## config.mk

```make
export PLATFORM = asap7
export DESIGN_NAME = sqrt_arbiter
export DESIGN_NICKNAME = d
export VERILOG_FILES = /design/src/rtl/sqrt_arbiter.sv
export SDC_FILE = /design/constraint.sdc
export NUM_CORES = 1
export LEC_CHECK = 0
export BUFFER_PORTS_ARGS = -buffer_cell BUFx2_ASAP7_75t_R
export CAP_MARGIN = 25
export CORE_ASPECT_RATIO = 0.9
export CORE_UTILIZATION = 35
export CORNER = TC
export DETAILED_ROUTE_END_ITERATION = 12
export HOLD_SLACK_MARGIN = 2.0
export MAX_ROUTING_LAYER = M5
export PLACE_DENSITY = 0.66
export SLEW_MARGIN = 20
export SYNTH_ARGS = -nofsm -noshare
export SYNTH_HDL_FRONTEND = slang
export SYNTH_SLANG_ARGS = --single-unit
```

## constraint.sdc

```tcl
# times in ps, capacitances in fF
create_clock -name clk -period 320 [get_ports clk]
set_clock_uncertainty 20 [all_clocks]
set_input_delay 64 -clock clk [delete_from_list [all_inputs] [get_ports clk]]
set_output_delay 64 -clock clk [all_outputs]
set_load 2 [all_outputs]
```

## src/rtl/sqrt_arbiter.sv

```systemverilog
// ---------------------------------------------------------------------------
// sqrt_arbiter
//   Shares one external combinational square-root unit between NUM_REQ
//   requesters. Requesters are granted round-robin. The granted operand is
//   registered onto sq_num. The unit's sq_root is captured one cycle later
//   and held as a valid/ready response until the consumer accepts it.
//
// Parameters
//   NUM_REQ   : number of requesters (2..8)
//   WIDTH     : operand width
//   OUT_WIDTH : root width (WIDTH/2)
//
// Ports
//   clk        : rising-edge clock
//   rst_n      : asynchronous active-low reset
//   req_valid  : per-requester operand valid
//   req_data   : operands, requester k at [k*WIDTH +: WIDTH]
//   req_ready  : one-hot accept strobe, combinational, IDLE only
//   sq_num     : registered operand to the external sqrt unit
//   sq_root    : root returned by the external sqrt unit
//   rsp_valid  : result valid
//   rsp_ready  : consumer accepts result
//   rsp_data   : floor(sqrt(operand))
//   rsp_id     : index of the requester owning rsp_data
//   rsp_count  : (SQRT_ARB_COUNT_EN only) 16-bit wrapping handshake counter
//
// Optional feature macro: SQRT_ARB_COUNT_EN
// ---------------------------------------------------------------------------
module sqrt_arbiter #(
  parameter int NUM_REQ   = 4,
  parameter int WIDTH     = 32,
  parameter int OUT_WIDTH = 16
) (
  input  logic                       clk,
  input  logic                       rst_n,
  input  logic [NUM_REQ-1:0]         req_valid,
  input  logic [NUM_REQ*WIDTH-1:0]   req_data,
  output logic [NUM_REQ-1:0]         req_ready,
  output logic [WIDTH-1:0]           sq_num,
  input  logic [OUT_WIDTH-1:0]       sq_root,
  output logic                       rsp_valid,
  input  logic                       rsp_ready,
  output logic [OUT_WIDTH-1:0]       rsp_data,
  output logic [$clog2(NUM_REQ)-1:0] rsp_id
`ifdef SQRT_ARB_COUNT_EN
  ,
  output logic [15:0]                rsp_count
`endif
);

  localparam int IDW = $clog2(NUM_REQ);

  typedef enum logic [1:0] {
    IDLE = 2'd0,
    CALC = 2'd1,
    RESP = 2'd2
  } state_t;

  state_t         state, state_nx;
  logic [IDW-1:0] last_grant;
  logic [IDW-1:0] pick;
  logic           found;
  logic           do_grant;
  logic           handshake;

  // Round-robin search starting one past the last granted requester.
  always_comb begin
    int unsigned idx;
    idx   = 0;
    found = 1'b0;
    pick  = last_grant;
    for (int unsigned i = 1; i <= NUM_REQ; i++) begin
      idx = (int'(last_grant) + i) % NUM_REQ;
      if (!found && req_valid[idx]) begin
        found = 1'b1;
        pick  = idx[IDW-1:0];
      end
    end
  end

  always_ff @(posedge clk or negedge rst_n) begin
    if (!rst_n) state <= IDLE;
    else        state <= state_nx;
  end

  // req_ready is gated by rst_n so it reads 0 the instant reset asserts,
  // even while requesters keep req_valid high.
  always_comb begin
    state_nx  = state;
    req_ready = '0;
    do_grant  = 1'b0;
    handshake = 1'b0;
    case (state)
      IDLE: begin
        if (found && rst_n) begin
          do_grant        = 1'b1;
          req_ready[pick] = 1'b1;
          state_nx        = CALC;
        end
      end
      CALC: state_nx = RESP;
      RESP: begin
        if (rsp_valid && rsp_ready) begin
          handshake = 1'b1;
          state_nx  = IDLE;
        end
      end
      default: state_nx = IDLE;
    endcase
  end

  always_ff @(posedge clk or negedge rst_n) begin
    if (!rst_n) begin
      last_grant <= IDW'(NUM_REQ - 1);
      sq_num     <= '0;
      rsp_id     <= '0;
      rsp_data   <= '0;
      rsp_valid  <= 1'b0;
    end else begin
      if (do_grant) begin
        last_grant <= pick;
        sq_num     <= req_data[pick*WIDTH +: WIDTH];
        rsp_id     <= pick;
      end
      if (state == CALC) begin
        rsp_data  <= sq_root;
        rsp_valid <= 1'b1;
      end
      if (handshake) rsp_valid <= 1'b0;
    end
  end

`ifdef SQRT_ARB_COUNT_EN
  always_ff @(posedge clk or negedge rst_n) begin
    if (!rst_n)         rsp_count <= '0;
    else if (handshake) rsp_count <= rsp_count + 16'd1;
  end
`else
  // No response counter in the default build.
`endif

endmodule

```

==> impl_metrics.yaml, run 1 <==
worst_setup_path:
  critPathLaunch: "last_grant[1]"
  startpoint_type: "register"
  crit_fanout: 6
  r2r_slack_ps: -23
  rr_worst_depth: 9
  crit_type: "reg2out"
  critPathArrivalTime_ps: 303
  endpoint_kind: "output port"
  regToRegStartpoint: "last_grant[1]"
  cp-endpoint: "req_ready[0]"
  r2r-end: "sq_num[9]"
  worstPathRequired_ps: 236
pwr:
  power_density_nw_per_um2: 16280
  ir_worst_vdd_mv: 6.170
  p_int_uw: 955.9
  pwr-share-clk_pct: 7.0
  p_comb_share_pct: 70.2
  total_power_uw: 1675
  p_sw_share_pct: 42.92
  cellLeakagePower_uw: 0.07904
  pwr-share-seq_pct: 22.8
  net-switching-power_uw: 718.9
timing:
  finalCritPeriodShare_pct: 120.9
  setup_total_negative_slack_ps: -832.0
  setup_viol: 36
  relSlewSlack_pct: 45.92
  worstMarginPinSlew_ps: 173.0
  slew_violations: 0
  hold_viol: 0
  worst_slack_ps: -66.79
  max_freq_mhz: 2585
  rsz0062_at_grt: "yes"
  period_needed_ps: 386.8
detailed_routing:
  route.detailed.drc: 0
  route.m4.wl_um: 218
  wl_m3_um: 908
  drt_wl_total_um: 2229
  num_vias: 6994
  first_pass_iters: 4
  top_layer_used: "M5"
  wl_m2_um: 939
  viasPerCell: 7.181
  detail_route.wl_per_cell_um: 2.289
  postRouteAntennaNets: 0
  drtIter0Drc: 202
synth:
  async_flop_share_pct: 100.0
  synthSimpleGateAreaFrac_pct: 27.20
  synth_compound_area_share_pct: 33.47
  ys.flop_type: "DFFASRHQNx1"
  synthCells: 599
  synth_fa_ha_area_share_pct: 0
  yosys_warnings: 1
  synth-seq-cells: 55
  synth_cell_types: 29
  synthXorXnorAreaFrac_pct: 0
  synth-seq-area-share_pct: 26.92
  synth_area_per_cell_um2: 0.1293
  synth_area_um2: 77.45
  synth_comb_area_leader: "compound AO/OA/AOI/OAI gates"
cts:
  clk_pin_slew_ps: 37
  numCtsBuffers: 5
  cts_tree: "done"
  h-tree-depth: 2
  root_buffer: "BUFx4"
  clk_path_buf_depth: 2
  clock_latency_ps: 64
  cts.sinks: 55
layout:
  fin_util_pct: 47.87
  antennaDiodeCount: 0
  drive_above_1_share_pct: 57.00
  area_delta_synth_final_pct: 32.81
  mostFrequentLayoutCell: "BUFx2"
  final_cell_mix: "BUFx2 (218), AND2x2 (98), INVx1 (87)"
  final_cells: 974
  nets: 1022
grt:
  grt.total_usage_pct: 11.72
  grt_pass1_vias: 6164
  grt-ovfl-total: 0
  grt_pass1_wl_um: 3342
  grt_max_degree: 61
die:
  std_cell_rows: 51
  io_pins: 206
  die_x_um: 17.68
  initial_core_util_pct: 36.04
  die_h_um: 16.11
  core_um2: 214.9
  die_area_um2: 284.9
flow_run:
  timing.max_cap.violations: 0
placement:
  placed_cells: 940
  hpwl_um: 1675
  io_buffer_count: 205
  gp_congestion: 0.6046
run_status:
  violations: "setup timing"
  status: "finished, violations left"
min_path:
  hold_path.class: "in2reg"
worst max-delay path, stage by stage, from the launching register on:
cell	delay, ps
DFFASRHQNx1	79
BUFx6f	28
AND3x1	26
OA31x2	37
BUFx6f	22
AND3x1	24
BUFx3	20
routing by layer:
metal,track usage (%),up-vias
M3,14.89,476
M2,22.75,3713
M1,-,2679
M7,-,-
M5,4.185,0
M6,-,0
M4,2.884,126
cells in the mapped netlist, drive strengths merged, types with 3 or more instances:
cell,count,area [um^2]
AND4,64,6.532
AO222,32,5.599
AOI221,33,6.736
AO31,32,7.465
DFFASRHQN,55,20.85
AOI21,3,0.3499
BUF,72,5.584
NOR2,19,1.720
AO21,20,1.750
INV,90,3.980
OR4,33,3.368
OA21,32,3.266
AND3,5,0.4374
AND2,100,8.748
metrics by stage:
stage / hold slack, ps / setup WS [ps] / area [um^2]
finish: 10.78 / -66.79 / 102.9
global route: 5.711 / -78.34 / 102.9
CTS: 8.889 / -67.78 / 100.9
detailed placement: 38.32 / -4.955 / 97.90
global placement: 38.63 / -1.538 / 97.90
floorplan: 17.33 / 0.5809 / 79.96
power by group through the flow:
stage	clock, uW	sequential (uW)	combinational, uW
3_3_place_gp	0	388	1100
5_1_grt	125	387	1230
4_1_cts	119	382	1130
2_1_floorplan	0	385	836
3_5_place_dp	0	389	1100
6_report	117	381	1180
final cells by class:
cell class              count  area [um^2]
flip-flops and latches     55        20.85
well taps                 102        2.974
clock inverters             3       0.5978
fillers                  1185        112.0
multi-input cells         381        47.15
inverters                  90        3.995
tie cells                  55        2.406
clock buffers               5       0.5103
repair buffers            283        24.38
flip-flops by register name, indices dropped and copies added, names as in the netlist:
register,cells
last_grant,2
rsp_data,16
rsp_id,2
rsp_valid,1
sq_num,32
state,2
cell families after synthesis:
family | count (synthesis)
compound gates | 157
buf+inv | 162
other cells | 1
flops | 55
simple gates | 224
worst min-delay path by stage:
stage / cells after the start / start / slack (ps) / endpoint
2_1_floorplan: 0 / rst_n / 17 / last_grant[0]
5_1_grt: 3 / sq_root[1] / 6 / rsp_data[1]
4_1_cts: 3 / sq_root[1] / 9 / rsp_data[1]
3_5_place_dp: 1 / rsp_id[0] / 38 / rsp_id[0]
3_3_place_gp: 1 / rsp_id[0] / 39 / rsp_id[0]
6_report: 3 / sq_root[3] / 11 / rsp_data[3]
what timing repair did:
action / CTS / global route
setup endpoints to repair: 36 / 36
cloned: 0 / 3
pin swaps: 1 / 12
hold endpoints to repair: 17 / 0
resized for setup: 10 / 26
hold buffers: 17 / 0
setup buffers: 3 / 4
Note: power is estimated with default switching activity, not from simulation.
==> run 2, diff against run 1 <==
==> constraint.sdc (replaced) <==
# times in ps, capacitances in fF
create_clock -name clk -period 320 [get_ports clk]
set_clock_uncertainty 20 [all_clocks]
set_input_delay 48 -clock clk [delete_from_list [all_inputs] [get_ports clk]]
set_output_delay 48 -clock clk [all_outputs]
set_load 2 [all_outputs]
==> impl_metrics.yaml, run 2 (synthesized netlist as in run 1, its figures left out) <==
grt:
  grt_max_degree: 56
  grt.total_usage_pct: 12.09
  grtUsagem4_pct: 2.884
  gr-usage-m2_pct: 22.93
  grt-ovfl-total: 0
  grt_pass1_wl_um: 3430
  grt_pass1_vias: 6318
  globalRoutem3Util_pct: 16.51
  busiest_layer: "M2"
detailed_routing:
  route.m4.wl_um: 212
  drtIter0Drc: 166
  drt_wl_total_um: 2279
  wl_m3_um: 997
  postRouteAntennaNets: 0
  route.detailed.drc: 0
  first_pass_iters: 4
  wl_m2_um: 939
  viasPerCell: 7.098
  num_vias: 6999
  detail_route.wl_per_cell_um: 2.311
placement:
  hpwl_um: 1687
  placed_cells: 932
  placed_cell_area_um2: 96.74
  io_buffer_count: 205
  gp_congestion: 0.5949
layout:
  final_cell_mix: "BUFx2 (234), AND2x2 (100), INVx1 (87)"
  antennaDiodeCount: 0
  area_delta_synth_final_pct: 32.91
  stdcell_area_um2: 102.9
  largest_register_ffs: 32
  drive_above_1_share_pct: 57.69
  nets: 1034
  largest_registers: "sq_num x32, rsp_data x16"
  top_register: "sq_num"
  mostFrequentLayoutCell: "BUFx2"
  final_cells: 986
worst_setup_path:
  path_cells: "BUFx3 -> AOI21x1 -> OA31x2 -> BUFx6f -> AND3x1 -> BUFx3"
  critPathTopFamily: "flip-flops"
  r2r_slack_ps: -12
  worst_path_most_repeated_cell: "BUFx3"
  startpoint_type: "register"
  critPathBufInv: 3
  rr_worst_depth: 8
  worstPathRequired_ps: 252
  max_stage_delay_ps: 83
  endpoint_kind: "output port"
  slowest_stage: "DFFASRHQNx1"
  crit_fanout: 6
  critPathArrivalTime_ps: 294
  crit_type: "reg2out"
  r2r-end: "sq_num[14]"
  regToRegStartpoint: "last_grant[1]"
die:
  std_cell_rows: 51
  io_pins: 206
  die_h_um: 16.11
  die_x_um: 17.68
  core_um2: 214.9
  die_area_um2: 284.9
  initial_core_util_pct: 36.04
min_path:
  hold_depth: 3
  worstHoldStart: "req_data[59]"
  hold_path.class: "in2reg"
  holdPathEnd: "sq_num[27]"
timing:
  max_freq_mhz: 2759
  finalCritPeriodShare_pct: 113.3
  slew_violations: 0
  period_needed_ps: 362.5
  worst_slack_ps: -42.46
  worstMarginPinSlew_ps: 173.6
  rsz0062_at_grt: "yes"
  hold_viol: 0
  relSlewSlack_pct: 45.76
  setup_viol: 34
pwr:
  power_density_nw_per_um2: 16120
  ir_worst_vdd_mv: 5.445
  total_power_uw: 1659
  cellLeakagePower_uw: 0.07677
cts:
  clk_pin_slew_ps: 36
  clk_path_buf_depth: 2
  h-tree-depth: 2
  numCtsBuffers: 5
  cts_tree: "done"
  root_buffer: "BUFx4"
  clock_latency_ps: 63
  cts.sinks: 55
flow_run:
  timing.max_cap.violations: 0
run_status:
  status: "finished, violations left"
  violations: "setup timing"
==> run 2: cell count changes in the layout (fill, tap and decap cells not counted), sizes merged <==
cell,change
BUF,+12
CKINVDC,+1
INV,-1
==> run 2: cell type report <==
class                      instances  area (um^2)
clock buffer                       5       0.5103
clock inverter                     3       0.7290
fill                            1192        112.0
inverter                          90        3.995
multi-input combinational        381        47.05
sequential                        55        20.85
tap                              102        2.974
tie                               55        2.406
timing repair buffer             295        24.42
==> run 2: worst max path at each step <==
stage / start / to / slack, ps / cells past startpoint
floorplan: last_grant[1] / req_ready[0] / 2 / 6
global placement: last_grant[1] / sq_num[31] / 3 / 7
detailed placement: last_grant[1] / sq_num[30] / -1 / 6
CTS: last_grant[1] / req_ready[0] / -41 / 6
global route: last_grant[1] / req_ready[2] / -51 / 6
finish: last_grant[1] / req_ready[1] / -42 / 6
==> run 2: worst reg2reg max path: cells and delay by family, from the launching register on <==
family	cells	stage delay (ps)
AOI/OAI and AO/OA	3	78
DFF	1	83
and+or+nand+nor	1	39
buffers and inverters	4	110
==> run 2: where the power goes <==
group          internal (uW)  switching [uW]
sequential               335            47.5
combinational            569             594
clock                   35.1            78.0
==> run 2: through the flow <==
step,setup WS [ps],utilization [%],setup TNS (ps),hold WS (ps)
final,-42.46,47.90,-380.6,4.809
after floorplan,2.072,-,0,1.332
after global routing,-50.98,47.90,-599.6,2.524
after detailed placement,-1.072,45.02,-1.072,38.16
after global placement,3.228,45.02,0,38.04
after CTS,-41.19,47.83,-266.9,2.680
==> run 2: metal layers <==
layer / vias to the layer above / share of wire (%)
M1: 2703 / -
M2: 3725 / 41
M3: 457 / 44
M4: 114 / 9.3
M5: 0 / 5.7
M6: 0 / 0
M7: - / 0
==> run 2: timing repair <==
action | 4_1_cts | 5_1_grt
pin swaps | 7 | 2
endpoints found under the hold margin | 17 | 0
gates resized for setup | 27 | 2
gates cloned | 3 | 1
setup buffers | 10 | 0
setup endpoints to repair | 30 | 36
hold buffers | 33 | 0
==> run 3, diff against run 2 <==
--- a/config.mk
+++ b/config.mk
@@ -5,15 +5,17 @@
 export SDC_FILE = /design/constraint.sdc
 export NUM_CORES = 1
 export LEC_CHECK = 0
+export ABC_AREA = 1
 export BUFFER_PORTS_ARGS = -buffer_cell BUFx2_ASAP7_75t_R
 export CAP_MARGIN = 25
 export CORE_ASPECT_RATIO = 0.9
-export CORE_UTILIZATION = 35
+export CORE_UTILIZATION = 47
 export CORNER = TC
+export CTS_CLUSTER_SIZE = 16
 export DETAILED_ROUTE_END_ITERATION = 12
 export HOLD_SLACK_MARGIN = 2.0
 export MAX_ROUTING_LAYER = M5
-export PLACE_DENSITY = 0.66
+export PLACE_DENSITY = 0.84
 export SLEW_MARGIN = 20
 export SYNTH_ARGS = -nofsm -noshare
 export SYNTH_HDL_FRONTEND = slang
==> impl_metrics.yaml, run 3 <==
run_status:
  status: "finished, violations left"
  violations: "setup timing"
synth:
  synth_area_leaders: "DFFASRHQNx1 (30%), AOI21x1 (22%), INVx1 (8.1%)"
  synthCells: 606
  synth-seq-cells: 55
  synth-seq-area-share_pct: 30.19
  synth_most_common_cell: "AOI21x1"
  yosys_warnings: 1
  synth_cell_types: 25
  ys_top_cells_by_count: "AOI21x1 (133), INVx1 (128), NOR2x1 (60)"
  synth_area_um2: 69.05
  synth_area_per_cell_um2: 0.1139
  synth_top_cell_area_share_pct: 30.19
  async_flop_share_pct: 100.0
  synth_top_cell_by_area: "DFFASRHQNx1"
  ys.flop_type: "DFFASRHQNx1"
layout:
  antennaDiodeCount: 0
  top_register: "sq_num"
  largest_register_ffs: 32
  mostFrequentLayoutCell: "BUFx2"
  fin_util_pct: 78.45
  area_delta_synth_final_pct: 64.19
  final_cell_mix: "BUFx2 (359), AOI21x1 (133), INVx1 (125)"
  nets: 1229
  largest_registers: "sq_num x32, rsp_data x16"
  drive_above_1_share_pct: 48.75
timing:
  relSlewSlack_pct: 58.02
  hold_viol: 0
  worst_slack_ps: -111.4
  finalCritPeriodShare_pct: 134.8
  period_needed_ps: 431.4
  rsz0062_at_grt: "yes"
  hold-worst-slack_ps: 4.023
  slew_violations: 0
  max_freq_mhz: 2318
  setup_viol: 40
  worstMarginPinSlew_ps: 134.3
detailed_routing:
  wl_m2_um: 670
  wl_m3_um: 1161
  postRouteAntennaNets: 0
  detail_route.wl_per_cell_um: 1.952
  drtIter0Drc: 123
  first_pass_iters: 4
  viasPerCell: 6.283
  num_vias: 7307
  route.detailed.drc: 0
  drt_wl_total_um: 2270
  route.m4.wl_um: 255
pwr:
  ir_worst_vdd_mv: 11.13
  pwr-share-clk_pct: 3.8
  net-switching-power_uw: 1480
  total_power_uw: 3113
  p_comb_share_pct: 82.6
  p_int_uw: 1633
  p_sw_share_pct: 47.55
  cellLeakagePower_uw: 0.09550
  power_density_nw_per_um2: 27460
  pwr-share-seq_pct: 13.6
worst_setup_path:
  crit_type: "reg2out"
  endpoint_kind: "output port"
  r2r_slack_ps: -77
  startpoint_type: "register"
  critPathLaunch: "last_grant[0]"
  rr_worst_depth: 14
  r2r-end: "sq_num[5]"
  crit_fanout: 4
  worstPathRequired_ps: 252
  critPathArrivalTime_ps: 363
  regToRegStartpoint: "last_grant[0]"
die:
  die_area_um2: 199.4
  die_h_um: 13.50
  initial_core_util_pct: 47.78
  core_um2: 144.5
  std_cell_rows: 42
  die_x_um: 14.78
  io_pins: 206
min_path:
  hold_path.class: "in2reg"
  holdPathEnd: "sq_num[0]"
  hold_depth: 5
  worstHoldStart: "req_data[96]"
grt:
  grt_max_degree: 56
  grt.total_usage_pct: 17.38
  grt-ovfl-total: 0
  grt_pass1_vias: 7173
  grt_pass1_wl_um: 3391
placement:
  hpwl_um: 1324
  io_buffer_count: 205
  pre_cts_ws_ps: -55.32
  gp_congestion: 0.6317
cts:
  numCtsBuffers: 5
  clk_pin_slew_ps: 32
  h-tree-depth: 2
  clk_path_buf_depth: 2
  cts_tree: "done"
  root_buffer: "BUFx4"
  clock_latency_ps: 60
  cts.sinks: 55
flow_run:
  timing.max_cap.violations: 0
run 3: cell types whose count changed after synthesis, sizes merged, moves of 31 or more:
| cell | previous run | this run |
|---|---|---|
| AOI21 | 3 | 133 |
| AND2 | 100 | 36 |
| AND4 | 64 | 0 |
| NAND2 | 1 | 47 |
| OAI21 | 0 | 42 |
| NOR2 | 19 | 60 |
| INV | 90 | 130 |
| AOI221 | 33 | 0 |
| AO222 | 32 | 0 |
| AO31 | 32 | 0 |
| OR4 | 33 | 1 |
| OA21 | 32 | 1 |
run 3: power groups by stage:
stage / Sequential (uW) / Combinational [uW] / Clock, uW
global placement: 425 / 1960 / 0
detailed placement: 426 / 1980 / 0
global route: 430 / 2660 / 125
CTS: 420 / 2430 / 119
finish: 423 / 2570 / 118
floorplan: 417 / 1630 / 0
run 3: what timing repair did:
action	CTS	global route
setup endpoints to repair	40	40
endpoints found under the hold margin	101	6
cloned	10	2
gates resized for setup	69	22
pin swaps	18	31
setup buffers	26	9
hold buffers	154	4
run 3: kinds of logic (layout without fill, tap and decap cells):
group	Yosys count	count (layout)	synth area share [%]
compound gates	197	197	32.50
other cells	1	55	0.06334
flops	55	55	30.19
xor+xnor	1	1	0.2323
simple gates	179	179	23.16
buf+inv	173	592	13.85
run 3: critical path, stage by stage (launching register included):
cell and delay, ps:
DFFASRHQNx1 82, BUFx3 30, XOR2x2 42, INVx2 13, NOR2x1 14, NOR2x1 20
NAND3x2 18, AND2x4 26, NOR2x2 15, AND2x2 23, BUFx3 18
run 3: area by class of cell:
cell class / instances / area (um^2)
multi-input combinational: 377 / 39.99
clock buffer: 7 / 0.8602
clock inverter: 1 / 0.08748
tie: 55 / 2.406
fill: 525 / 31.14
inverter: 130 / 5.774
sequential: 55 / 20.85
timing repair buffer: 454 / 40.96
tap: 84 / 2.449
run 3: how the worst max path moves through the flow:
| stage | endpoint |
|---|---|
| after floorplan | req_ready[2] |
| after global placement | req_ready[1] |
| after detailed placement | sq_num[7] |
| after CTS | req_ready[3] |
| after global routing | req_ready[3] |
| final | req_ready[3] |
run 3: per-stage QoR:
step / area (um^2) / cells / TNS (ps)
final: 113.4 / 1163 / -2841
after global routing: 113.4 / 1163 / -3177
after CTS: 111.4 / 1154 / -2669
after detailed placement: 91.52 / 956 / -1945
after global placement: 91.52 / 956 / -1770
after floorplan: 72.21 / 660 / -1373
run 3: layer usage:
metal	vias to the layer above	global-route usage, %	share of wire, %
M4	156	2.607	11
M3	622	29.77	51
M1	2768	-	-
M6	0	-	0
M5	0	5.805	8.0
M2	3761	26.47	30
M7	-	-	0
